File: src/rtl/morph_pkg.sv
// Shared types and default sizing for the morphology filter stages and
// their kernel LUT banks.
package morph_pkg;

  localparam int unsigned MORPH_KERNEL_WIDTH      = 71;
  localparam int unsigned MORPH_KERNEL_DATA_WIDTH = 8;

  typedef enum logic [1:0] {
    IDLE,
    LOAD,
    FULL,
    DRAIN
  } kernel_load_state_t;

endpackage

File: src/rtl/kernel_lut_ram.sv
// One kernel LUT bank: synchronous write, registered read.
// Out-of-range read addresses return zero.
module kernel_lut_ram #(
  parameter int unsigned DEPTH      = 71,
  parameter int unsigned DATA_WIDTH = 8,
  parameter int unsigned ADDR_WIDTH = $clog2(DEPTH)
) (
  input  logic                         clk,
  input  logic                         we,
  input  logic [ADDR_WIDTH-1:0]        waddr,
  input  logic signed [DATA_WIDTH-1:0] wdata,
  input  logic [ADDR_WIDTH-1:0]        raddr,
  output logic signed [DATA_WIDTH-1:0] rdata
);

  logic signed [DATA_WIDTH-1:0] mem [DEPTH];

  always_ff @(posedge clk) begin
    if (we) begin
      mem[waddr] <= wdata;
    end
    if (32'(raddr) < DEPTH) begin
      rdata <= mem[raddr];
    end else begin
      rdata <= '0;
    end
  end

endmodule

File: src/rtl/kernel_lut_bank.sv
// Double-buffered kernel LUT responder: a shadow bank loads over AXI-Stream
// while the active bank serves reads; a swap promotes the shadow bank.
module kernel_lut_bank
  import morph_pkg::*;
#(
  parameter int unsigned KERNEL_WIDTH      = MORPH_KERNEL_WIDTH,
  parameter int unsigned KERNEL_DATA_WIDTH = MORPH_KERNEL_DATA_WIDTH
) (
  input  logic                                clk,
  input  logic                                areset_n,
  input  logic signed [KERNEL_DATA_WIDTH-1:0] axis_kernel_tdata,
  input  logic                                axis_kernel_tvalid,
  input  logic                                axis_kernel_tlast,
  output logic                                axis_kernel_tready,
  input  logic [$clog2(KERNEL_WIDTH)-1:0]     kernel_lut_address,
  output logic signed [KERNEL_DATA_WIDTH-1:0] kernel_lut_data,
  input  logic                                swap_req,
  output logic                                swap_done,
  output logic                                kernel_valid,
  output logic                                load_error
);

  localparam int unsigned   AW       = $clog2(KERNEL_WIDTH);
  localparam logic [AW-1:0] LAST_IDX = AW'(KERNEL_WIDTH - 1);

  kernel_load_state_t state, state_nxt;
  logic [AW-1:0]      wr_idx, wr_idx_nxt;
  logic               active, active_nxt;
  logic               kernel_valid_nxt;
  logic               swap_done_nxt;
  logic               load_error_nxt;
  logic               beat;
  logic               wr_en;
  logic               rd_sel;
  logic               rd_mask;
  logic signed [KERNEL_DATA_WIDTH-1:0] rdata0, rdata1;

  assign axis_kernel_tready = areset_n && (state != FULL);
  assign beat               = axis_kernel_tvalid && axis_kernel_tready;

  always_comb begin
    state_nxt        = state;
    wr_idx_nxt       = wr_idx;
    active_nxt       = active;
    kernel_valid_nxt = kernel_valid;
    swap_done_nxt    = 1'b0;
    load_error_nxt   = 1'b0;
    wr_en            = 1'b0;
    case (state)
      // wr_idx stays 0 in IDLE, so IDLE and LOAD share the beat handling.
      IDLE, LOAD: begin
        if (beat) begin
          wr_en = 1'b1;
          if (wr_idx == LAST_IDX) begin
            wr_idx_nxt = '0;
            if (axis_kernel_tlast) begin
              state_nxt = FULL;
            end else begin
              load_error_nxt = 1'b1;
              state_nxt      = DRAIN;
            end
          end else if (axis_kernel_tlast) begin
            load_error_nxt = 1'b1;
            wr_idx_nxt     = '0;
            state_nxt      = IDLE;
          end else begin
            wr_idx_nxt = wr_idx + 1'b1;
            state_nxt  = LOAD;
          end
        end
      end
      FULL: begin
        if (swap_req) begin
          active_nxt       = ~active;
          kernel_valid_nxt = 1'b1;
          swap_done_nxt    = 1'b1;
          state_nxt        = IDLE;
        end
      end
      DRAIN: begin
        if (beat && axis_kernel_tlast) begin
          state_nxt = IDLE;
        end
      end
      default: state_nxt = IDLE;
    endcase
  end

  always_ff @(posedge clk or negedge areset_n) begin
    if (!areset_n) begin
      state        <= IDLE;
      wr_idx       <= '0;
      active       <= 1'b0;
      kernel_valid <= 1'b0;
      swap_done    <= 1'b0;
      load_error   <= 1'b0;
      rd_sel       <= 1'b0;
      rd_mask      <= 1'b0;
    end else begin
      state        <= state_nxt;
      wr_idx       <= wr_idx_nxt;
      active       <= active_nxt;
      kernel_valid <= kernel_valid_nxt;
      swap_done    <= swap_done_nxt;
      load_error   <= load_error_nxt;
      // Bank select and mask follow the post-edge pointer so the read sampled
      // on the swap edge already comes from the newly promoted bank.
      rd_sel       <= active_nxt;
      rd_mask      <= kernel_valid_nxt;
    end
  end

  kernel_lut_ram #(
    .DEPTH      (KERNEL_WIDTH),
    .DATA_WIDTH (KERNEL_DATA_WIDTH)
  ) u_bank0 (
    .clk   (clk),
    .we    (wr_en && active),
    .waddr (wr_idx),
    .wdata (axis_kernel_tdata),
    .raddr (kernel_lut_address),
    .rdata (rdata0)
  );

  kernel_lut_ram #(
    .DEPTH      (KERNEL_WIDTH),
    .DATA_WIDTH (KERNEL_DATA_WIDTH)
  ) u_bank1 (
    .clk   (clk),
    .we    (wr_en && !active),
    .waddr (wr_idx),
    .wdata (axis_kernel_tdata),
    .raddr (kernel_lut_address),
    .rdata (rdata1)
  );

  assign kernel_lut_data = rd_mask ? (rd_sel ? rdata1 : rdata0) : '0;

endmodule
File: config.mk
export PLATFORM = asap7
export DESIGN_NAME = kernel_lut_bank
export DESIGN_NICKNAME = d
export VERILOG_FILES = /design/src/rtl/morph_pkg.sv /design/src/rtl/kernel_lut_ram.sv /design/src/rtl/kernel_lut_bank.sv
export SDC_FILE = /design/constraint.sdc
export NUM_CORES = 1
export LEC_CHECK = 0
export BUFFER_PORTS_ARGS = -buffer_cell BUFx2_ASAP7_75t_R
export CAP_MARGIN = 20
export CORE_AREA = 1 1 46.5 46.7
export CORNER = BC
export CTS_CLUSTER_SIZE = 20
export DETAILED_ROUTE_END_ITERATION = 10
export DIE_AREA = 0 0 47.5 47.7
export MAX_ROUTING_LAYER = M5
export SETUP_SLACK_MARGIN = 40.0
export SLEW_MARGIN = 20
export SYNTH_ARGS = -nofsm -noshare
export SYNTH_HDL_FRONTEND = slang
export SYNTH_SLANG_ARGS = --single-unit
export TNS_END_PERCENT = 50
File: constraint.sdc
# times in ps, capacitances in fF
create_clock -name clk -period 662 [get_ports clk]
set_clock_uncertainty 20 [all_clocks]
set_input_delay 33.1 -clock clk [delete_from_list [all_inputs] [get_ports clk]]
set_output_delay 33.1 -clock clk [all_outputs]
set_load 5 [all_outputs]
==> flow_summary.json, run 1 <==
{
  "status": "finished, final reports clean",
  "synth.largest_area_cell": "DFFHQNx1",
  "grt.overflow.total": 0,
  "p_int_mw": 4.69,
  "grt_first_pass_wirelength_mm": 28.4,
  "ys_top_cells_by_area": "DFFHQNx1 43%, AO21x1 14%, NOR2x1 13%",
  "hold_violations": 0,
  "report.power.total_mw": 6.19,
  "fin_crit_ps": 398,
  "power_frac_seq_pct": 49.4,
  "critPathArrivalTime_ps": 448,
  "dr.first_iter.drc_count": 1325,
  "core_um2": 2060,
  "post-route-period-util_pct": 60.2,
  "syn_area_per_cell_um2": 0.125,
  "crit_fanout": 55,
  "wl_per_cell_um": 3.14,
  "rows": 168,
  "yosysSeqAreaShare_pct": 43.6,
  "cts_resized": 0,
  "path_clk_slew_ps": 12,
  "clk_latency_ps": 80,
  "cts_root_buf": "BUFx16f",
  "p_sw_mw": 1.50,
  "wl_m4_mm": 1.98,
  "drv_slew": 0,
  "dp.cells": 6216,
  "fillerInstances": 9553,
  "hp-class": "in2reg",
  "cts_tree": "done",
  "startpoint_type": "input pin",
  "ys_types": 32,
  "drc": 0,
  "cts_buffer_depth": 3,
  "vias_per_cell": 8.37,
  "synthMostInstantiatedCell": "AO21x1",
  "synth_top_area_share_pct": 42.9,
  "max_slew.worst_pin.slew_ps": 243,
  "drv_cap": 0,
  "synth_seq_cells": 1165,
  "pwr-share-clk_pct": 37.8,
  "relSlewSlack_pct": 24.1,
  "routed-wl-m3_mm": 9.28,
  "die_y_um": 47.7,
  "fmax_mhz": 2510,
  "antenna_left": 0,
  "m2_length_mm": 8.46,
  "critical_path_class": "in2reg",
  "synth_common_cells": "1226 x AO21x1, 1155 x NOR2x1, 1152 x DFFHQNx1, 515 x NAND2x1, 499 x OA211x2",
  "yosys_warnings": 1,
  "dieArea_um2": 2270,
  "hpwl_mm": 11.8,
  "postCtsSetupRepairBufs": 0,
  "drive_above_1_share_pct": 18.3,
  "cts_sinks": 1165,
  "antenna_cells": 0,
  "setup_viol": 0,
  "final_util_pct": 38.8,
  "powerDensity_nw_per_um2": 7730,
  "initial_core_util_pct": 37.9,
  "htreeDepth": 3,
  "grt_pass1_vias": 44421,
  "syn_inst": 6244,
  "dr.pass1.iters": 7,
  "drt_wl_total_mm": 20.0,
  "combinationalPowerShare_pct": 12.7,
  "place.gp.congestion": 0.619,
  "endpoint_kind": "flip-flop",
  "p_leak_nw": 516,
  "async_reset_ff_share_pct": 1.12,
  "ys.flop_type": "DFFHQNx1",
  "place_ws_ps": 228,
  "ios": 32,
  "final_cells": 6371,
  "required_ps": 711,
  "syn_area_um2": 783,
  "fin_setup_tns_ps": 0,
  "sw_frac_of_total_pct": 24.3,
  "fin_ws_ps": 264,
  "cts_buffers": 68,
  "rsz0062_at_grt": "false",
  "die_w_um": 47.5,
  "dr_total_vias": 53297,
  "grt_max_degree": 118,
  "hold_buffers": 57,
  "fin_nets": 5956,
  "areaGrowthSynthToFinish_pct": 2.30,
  "io_buffers": 31,
  "vdd_ir_drop_max_uv": 3290,
  "track_usage_pct": 13.3
}
-- stage by stage --
stage	hold slack [ps]	instance area, um^2
finish	6.06	801
CTS	1.15	797
global placement	20.3	762
floorplan	-3.80	783
detailed placement	21.9	762
global route	4.44	801
-- state kept, by name, indices dropped and copies added, names as in the netlist --
| name | flops |
|---|---|
| u_bank1.rdata | 8 |
| u_bank0.rdata | 8 |
| wr_idx | 7 |
| load_error | 1 |
| rd_mask | 1 |
| swap_done | 1 |
| u_bank0.mem | 568 |
| rd_sel | 1 |
| state | 2 |
| u_bank1.mem | 568 |
-- path summary, 6_finish.rpt --
kind / startpoint / slack (ps) / end / cells past startpoint
min: axis_kernel_tdata[1] / 6 / u_bank1.mem[41][1] / 5
min reg2reg: u_bank1.mem[63][2] / 25 / u_bank1.mem[63][2] / 2
max reg2reg: rd_sel / 267 / u_bank0.mem[28][3] / 5
max: kernel_lut_address[2] / 264 / u_bank0.rdata[5] / 10
min in group asynchronous: areset_n / 26 / rd_sel / 8
max in group asynchronous: areset_n / 545 / load_error / 9
-- cell usage in the layout, fill, tap and decap left out, types with 2 or more instances in the layout --
cell type    count
DFFASRHQNx1     13
OR4x1           63
AOI211x1        35
DFFHQNx1      1152
XNOR2x2          3
NOR2x1        1155
OR2x2           46
INVx3            2
AND5x1           3
AO33x2           7
INVx1          479
AND3x1          71
AND2x2         184
OA211x2        499
BUFx24          61
AOI21x1          9
BUFx6f          17
AO222x2          4
AO221x1          3
BUFx2           88
OR5x1            2
AND4x1          12
OAI21x1         12
TIEHIx1         13
OA33x2          35
BUFx3           38
OR3x1           81
BUFx16f         19
OA21x2          73
INVx8            4
AO32x1          20
NAND2x1        515
AO21x1        1226
-- area by class of cell --
cell class / count / area [um^2] / area share (%)
clock buffer: 77 / 30.1 / 3.76
clock inverter: 7 / 1.18 / 0.148
inverter: 483 / 21.2 / 2.65
multi-input combinational: 4058 / 379 / 47.4
sequential: 1165 / 341 / 42.6
tap: 421 / 12.3 / 1.53
tie: 13 / 0.569 / 0.0710
timing repair buffer: 147 / 15.1 / 1.88
-- power by group through the flow --
| stage | sequential (mW) | clock (mW) | combinational, mW |
|---|---|---|---|
| after CTS | 3.06 | 2.36 | 0.775 |
| after global routing | 3.06 | 2.43 | 0.819 |
| after floorplan | 3.12 | 0 | 0.675 |
| final | 3.06 | 2.34 | 0.788 |
| after global placement | 3.15 | 0 | 0.761 |
| after detailed placement | 3.15 | 0 | 0.763 |
-- worst max-delay path: stages --
cell	delay (ps)
BUFx3	17
BUFx3	59
AND2x2	85
OA211x2	64
OR4x1	28
AND3x1	18
OA33x2	30
BUFx2	15
AO21x1	15
BUFx2	13
-- metal layers --
metal / global-route usage [%] / share of wire [%] / up-vias
M2: 26.0 / 42 / 30095
M7: - / 0 / -
M6: - / 0 / 0
M5: 1.32 / 1.3 / 0
M3: 20.1 / 46 / 2953
M1: - / - / 20052
M4: 2.39 / 9.9 / 197
-- cell families (layout without fill, tap and decap cells) --
| group | Yosys count | after routing | synth area share (%) |
|---|---|---|---|
| buf+inv | 1020 | 714 | 7.98 |
| compound gates | 1923 | 1923 | 24.4 |
| xor+xnor | 3 | 3 | 0.0615 |
| simple gates | 2132 | 2132 | 24.0 |
| flops | 1165 | 1165 | 43.6 |
| other cells | 1 | 13 | 0.00559 |
Power figures use the tool's default switching activity.
==> inputs of run 2 (changes only) <==
clock period = 330 ps   (was 662 ps; I/O delays follow)
==> flow_summary.json, run 2 (same netlist as run 1, synthesis figures left out) <==
{
  "drc": 0,
  "wl_per_cell_um": 3.03,
  "required_ps": 378,
  "powerDensity_nw_per_um2": 15300,
  "fmax_mhz": 3400,
  "fin_crit_ps": 294,
  "endpoint_kind": "flip-flop",
  "die_y_um": 47.7,
  "reg2regPathDepth": 7,
  "final_cell_mix": "1226 x AO21x1, 1154 x NOR2x1, 1152 x DFFHQNx1",
  "place_ws_ps": 36.9,
  "grt.overflow.total": 0,
  "slowest_stage": "DFFASRHQNx1",
  "cts_tree": "done",
  "clk_latency_ps": 79,
  "cts_buffers": 68,
  "critPathArrivalTime_ps": 342,
  "drive_above_1_share_pct": 20.8,
  "crit_cells": 7,
  "rrSetupSlack_ps": 36,
  "fillerInstances": 9535,
  "reg2reg_to": "u_bank1.mem[62][3]",
  "antenna_cells": 0,
  "drv_cap": 0,
  "dr_total_vias": 53614,
  "hold_violations": 0,
  "rows": 168,
  "areaGrowthSynthToFinish_pct": 4.46,
  "critical_path_class": "reg2reg",
  "ff_latch_area_um2": 341,
  "cts_root_buf": "BUFx16f",
  "multiInputGateArea_um2": 380,
  "final_common_cell": "AO21x1",
  "antenna_left": 0,
  "rsz0062_at_grt": "true",
  "relSlewSlack_pct": 40.0,
  "hpwl_mm": 12.6,
  "dr.pass1.iters": 4,
  "fin_nets": 6139,
  "dieArea_um2": 2270,
  "startpoint_type": "flip-flop",
  "max_slew.worst_pin.slew_ps": 192,
  "cts_buffer_depth": 3,
  "hp-class": "in2reg",
  "track_usage_pct": 13.3,
  "fin_ws_ps": 36.0,
  "report.power.total_mw": 12.5,
  "grt_first_pass_wirelength_mm": 28.5,
  "place.gp.congestion": 0.643,
  "cpPeakStageDelay_ps": 60,
  "reg_top3": "u_bank0.mem (568), u_bank1.mem (568)",
  "die_w_um": 47.5,
  "vdd_ir_drop_max_uv": 6270,
  "p_leak_nw": 532,
  "post-route-period-util_pct": 89.1,
  "cp_cell_sequence": "AND3x1 -> BUFx3 -> NAND2x1 -> NOR2x1 -> AND2x2 -> NOR2x1 -> AO21x1",
  "core_um2": 2060,
  "drv_slew": 0,
  "crit_path_end": "u_bank1.mem[62][3]",
  "whs_ps": 12.6,
  "status": "finished, final reports clean",
  "initial_core_util_pct": 37.9,
  "path_delay_family": "simple AND/OR/NAND/NOR gates",
  "regToRegStartpoint": "state[1]",
  "ios": 32,
  "critPathBufInv": 1,
  "dr.first_iter.drc_count": 1265,
  "grt_max_degree": 60,
  "drt_wl_total_mm": 19.9,
  "io_buffers": 31,
  "htreeDepth": 3,
  "fin_setup_tns_ps": 0,
  "grt_pass1_vias": 45221,
  "crit_fanout": 16,
  "crit_top_cell": "NOR2x1",
  "cts_sinks": 1165,
  "vias_per_cell": 8.18,
  "worstSetupStartpoint": "state[1]",
  "path_clk_slew_ps": 15,
  "setup_viol": 0
}
==> run 2: area by class of cell <==
type	instances	area share, %
sequential	1165	41.7
multi-input combinational	4058	46.4
inverter	483	2.60
clock buffer	79	3.79
clock inverter	5	0.121
tie	13	0.0696
tap	421	1.50
timing repair buffer	330	3.80
==> run 2: where the power goes <==
part	total [mW]	switching, mW	internal [mW]
registers	6.11	0.240	5.87
clock network	4.77	1.93	2.84
logic	1.64	0.833	0.808
==> run 2: worst min path at each step <==
stage                          from                  to  slack, ps  cells past startpoint
2_1_floorplan              areset_n          load_error        -20                      0
3_3_place_gp               areset_n            state[1]          3                      1
3_5_place_dp               areset_n            state[1]          3                      1
4_1_cts           axis_kernel_tlast           wr_idx[4]          1                      8
5_1_grt        axis_kernel_tdata[0]  u_bank1.mem[29][0]          8                      6
6_report       axis_kernel_tdata[5]   u_bank1.mem[9][5]         13                      6
==> run 2: worst reg2reg max path: stages (launching register included) <==
cell and delay [ps]:
DFFASRHQNx1 60, AND3x1 35, BUFx3 23, NAND2x1 15
NOR2x1 37, AND2x2 51, NOR2x1 26, AO21x1 17
==> run 2: metal layers <==
| metal | routed length, um | part of all wire (%) | GRT usage (%) |
|---|---|---|---|
| M7 | 0 | 0 | - |
| M2 | 8590 | 43 | 26.2 |
| M6 | 0 | 0 | - |
| M5 | 293 | 1.5 | 1.42 |
| M3 | 9150 | 46 | 20.0 |
| M4 | 1830 | 9.2 | 2.13 |
==> run 2: per-stage QoR <==
stage	area (um^2)	cells	utilization, %
floorplan	783	6256	-
global placement	778	6374	37.7
detailed placement	778	6374	37.7
CTS	817	6548	39.6
global route	818	6554	39.6
finish	818	6554	39.6
==> run 2: repair_timing <==
| item | CTS | global route |
|---|---|---|
| gates resized for setup | 1 | 6 |
| hold buffers | 89 | 0 |
| setup endpoints to repair | 56 | 142 |
| setup buffers | 1 | 6 |
| hold endpoints to repair | 892 | 0 |
==> inputs of run 3 (changes only) <==
ABC_AREA = 1   (was unset)
CORE_AREA = 1 1 48.4 48.6   (was 1 1 46.5 46.7)
DIE_AREA = 0 0 49.4 49.6   (was 0 0 47.5 47.7)
==> flow_summary.json, run 3 <==
{
  "critPathBufInv": 4,
  "endpoint_kind": "flip-flop",
  "critPathArrivalTime_ps": 341,
  "clk_latency_ps": 81,
  "vias_per_cell": 7.94,
  "die_y_um": 49.6,
  "hpwl_mm": 13.5,
  "fin_crit_ps": 295,
  "track_usage_pct": 13.2,
  "dr.first_iter.drc_count": 926,
  "synth_common_cells": "1152 x DFFHQNx1, 1136 x NAND2x1, 874 x AO21x1, 817 x OA21x2, 709 x NOR2x1",
  "final_cell_mix": "1152 x DFFHQNx1, 1135 x NAND2x1, 874 x AO21x1",
  "syn_area_per_cell_um2": 0.126,
  "io_buffers": 31,
  "drv_slew": 0,
  "reg_top3": "u_bank0.mem (568), u_bank1.mem (568)",
  "place.gp.congestion": 0.629,
  "cpPeakStageDelay_ps": 53,
  "grt_max_degree": 89,
  "fmax_mhz": 3390,
  "ios": 32,
  "dr.pass1.iters": 4,
  "fin_setup_tns_ps": 0,
  "crit_fanout": 63,
  "synth-compound-area-share_pct": 29.8,
  "critical_path_class": "in2reg",
  "cts_buffers": 68,
  "crit_top_cell": "AO21x1",
  "die_w_um": 49.4,
  "fillerInstances": 10599,
  "cts_tree": "done",
  "synthSimpleGateAreaFrac_pct": 22.2,
  "grt_pass1_vias": 49161,
  "hp-class": "in2reg",
  "startpoint_type": "input pin",
  "yosysSeqAreaShare_pct": 40.2,
  "post-route-period-util_pct": 89.3,
  "cts_root_buf": "BUFx16f",
  "max_slew.worst_pin.slew_ps": 239,
  "relSlewSlack_pct": 25.2,
  "synth_comb_area_leader": "compound AO/OA/AOI/OAI gates",
  "ys_top_cells_by_area": "DFFHQNx1 40%, NAND2x1 12%, OA21x2 9.8%",
  "htreeDepth": 3,
  "vdd_ir_drop_max_uv": 7060,
  "antenna_cells": 0,
  "yosys_warnings": 1,
  "final_common_cell": "DFFHQNx1",
  "synth.largest_area_cell": "DFFHQNx1",
  "async_reset_ff_share_pct": 1.12,
  "p_leak_nw": 593,
  "path_clk_slew_ps": 12,
  "synth_seq_cells": 1165,
  "slowest_stage": "INVx3",
  "fin_nets": 6737,
  "rsz0062_at_grt": "true",
  "path_delay_family": "buffers and inverters",
  "cts_buffer_depth": 3,
  "synth_fa_ha_area_share_pct": 0,
  "required_ps": 376,
  "ys.flop_type": "DFFHQNx1",
  "drive_above_1_share_pct": 23.2,
  "powerDensity_nw_per_um2": 13300,
  "synth_xor_area_share_pct": 0.0189,
  "drt_wl_total_mm": 21.3,
  "cp_cell_sequence": "BUFx8 -> INVx3 -> BUFx6f -> AO21x1 -> AO21x1 -> AO21x1 -> AO21x1 -> AOI21x1 -> BUFx2",
  "status": "finished, final reports clean",
  "syn_area_um2": 847,
  "synth_top_area_share_pct": 39.7,
  "grt.overflow.total": 0,
  "initial_core_util_pct": 37.6,
  "report.power.total_mw": 11.8,
  "dr_total_vias": 56963,
  "setup_viol": 0,
  "drv_cap": 0,
  "ys_types": 33,
  "synthMostInstantiatedCell": "DFFHQNx1",
  "cts_sinks": 1165,
  "grt_first_pass_wirelength_mm": 30.8,
  "rows": 176,
  "drc": 0,
  "antenna_left": 0,
  "dieArea_um2": 2450,
  "wl_per_cell_um": 2.96,
  "core_um2": 2250,
  "syn_inst": 6750,
  "areaGrowthSynthToFinish_pct": 4.94,
  "hold_violations": 0
}
==> run 3: cell types whose count changed in the layout (fill, tap and decap cells not counted), sizes merged, moves of 46 or more <==
cell   previous run  this run
BUF             409       493
OA211           499        11
OAI21            12       344
OR2              46         0
OA21             73       817
AO21           1226       876
AND3             71        22
OR4              63         0
NOR2           1155       710
NAND2           515      1209
AOI21             9       365
OR3              81         2
==> run 3: cell type report <==
cell class	count	area, um^2	area share (%)
sequential	1165	341	38.3
multi-input combinational	4561	441	49.6
tie	13	0.569	0.0640
inverter	499	22.1	2.49
clock buffer	84	31.2	3.51
tap	441	12.9	1.45
clock inverter	1	0.146	0.0164
timing repair buffer	409	40.1	4.51
==> run 3: power breakdown <==
group / leakage, nW / total, mW / switching [mW] / internal (mW)
sequential: 164 / 5.68 / 0.0963 / 5.58
clock: 32.2 / 4.73 / 1.91 / 2.82
combinational: 397 / 1.41 / 0.874 / 0.537
==> run 3: layer usage <==
layer | part of all wire, % | wire (um) | GRT usage (%)
M7 | 0 | 0 | -
M6 | 0 | 0 | -
M5 | 1.1 | 241 | 1.09
M4 | 7.7 | 1630 | 1.54
M3 | 49 | 10400 | 20.8
M2 | 42 | 8970 | 25.7
==> run 3: what timing repair did <==
action | in CTS | in global routing
setup buffers | 0 | 51
pin swaps | 0 | 27
hold buffers | 87 | 0
hold endpoints to repair | 685 | 0
resized for setup | 1 | 3
endpoints found under the setup margin | 372 | 375
==> run 3: path summary, 6_finish.rpt <==
| path | end | cells after the start | startpoint | slack, ps |
|---|---|---|---|---|
| setup / recovery | u_bank0.rdata[2] | 9 | kernel_lut_address[0] | 35 |
| setup reg to reg | u_bank1.mem[54][0] | 8 | wr_idx[2] | 42 |
| min in group asynchronous | swap_done | 10 | areset_n | 27 |
| hold / removal | u_bank1.mem[16][0] | 6 | axis_kernel_tdata[0] | 14 |
| hold reg to reg | u_bank0.mem[8][3] | 2 | u_bank0.mem[8][3] | 25 |
| max in group asynchronous | wr_idx[1] | 10 | areset_n | 241 |
==> run 3: tightest hold or removal path: cells and delay by family <==
family | cells | cell delay [ps]
buf+inv | 5 | 77
compound gates | 1 | 23
==> run 3: per-stage QoR <==
step / setup WS (ps) / utilization [%] / cells / hold WS (ps) / instance area, um^2
final: 35.2 / 39.5 / 7173 / 14.0 / 889
after global routing: 36.4 / 39.5 / 7173 / 10.7 / 889
after CTS: 38.9 / 39.2 / 7122 / 0.487 / 883
after detailed placement: 6.55 / 37.6 / 6950 / 17.2 / 845
after global placement: 5.74 / 37.6 / 6950 / 17.3 / 845
after floorplan: 68.8 / - / 6762 / -20.4 / 848
==> run 3: kinds of logic after synthesis <==
group / count (synthesis)
AO/OA/AOI/OAI: 2464
XOR/XNOR: 1
buffers and inverters: 1023
flip-flops: 1165
other: 1
AND/OR/NAND/NOR: 2096
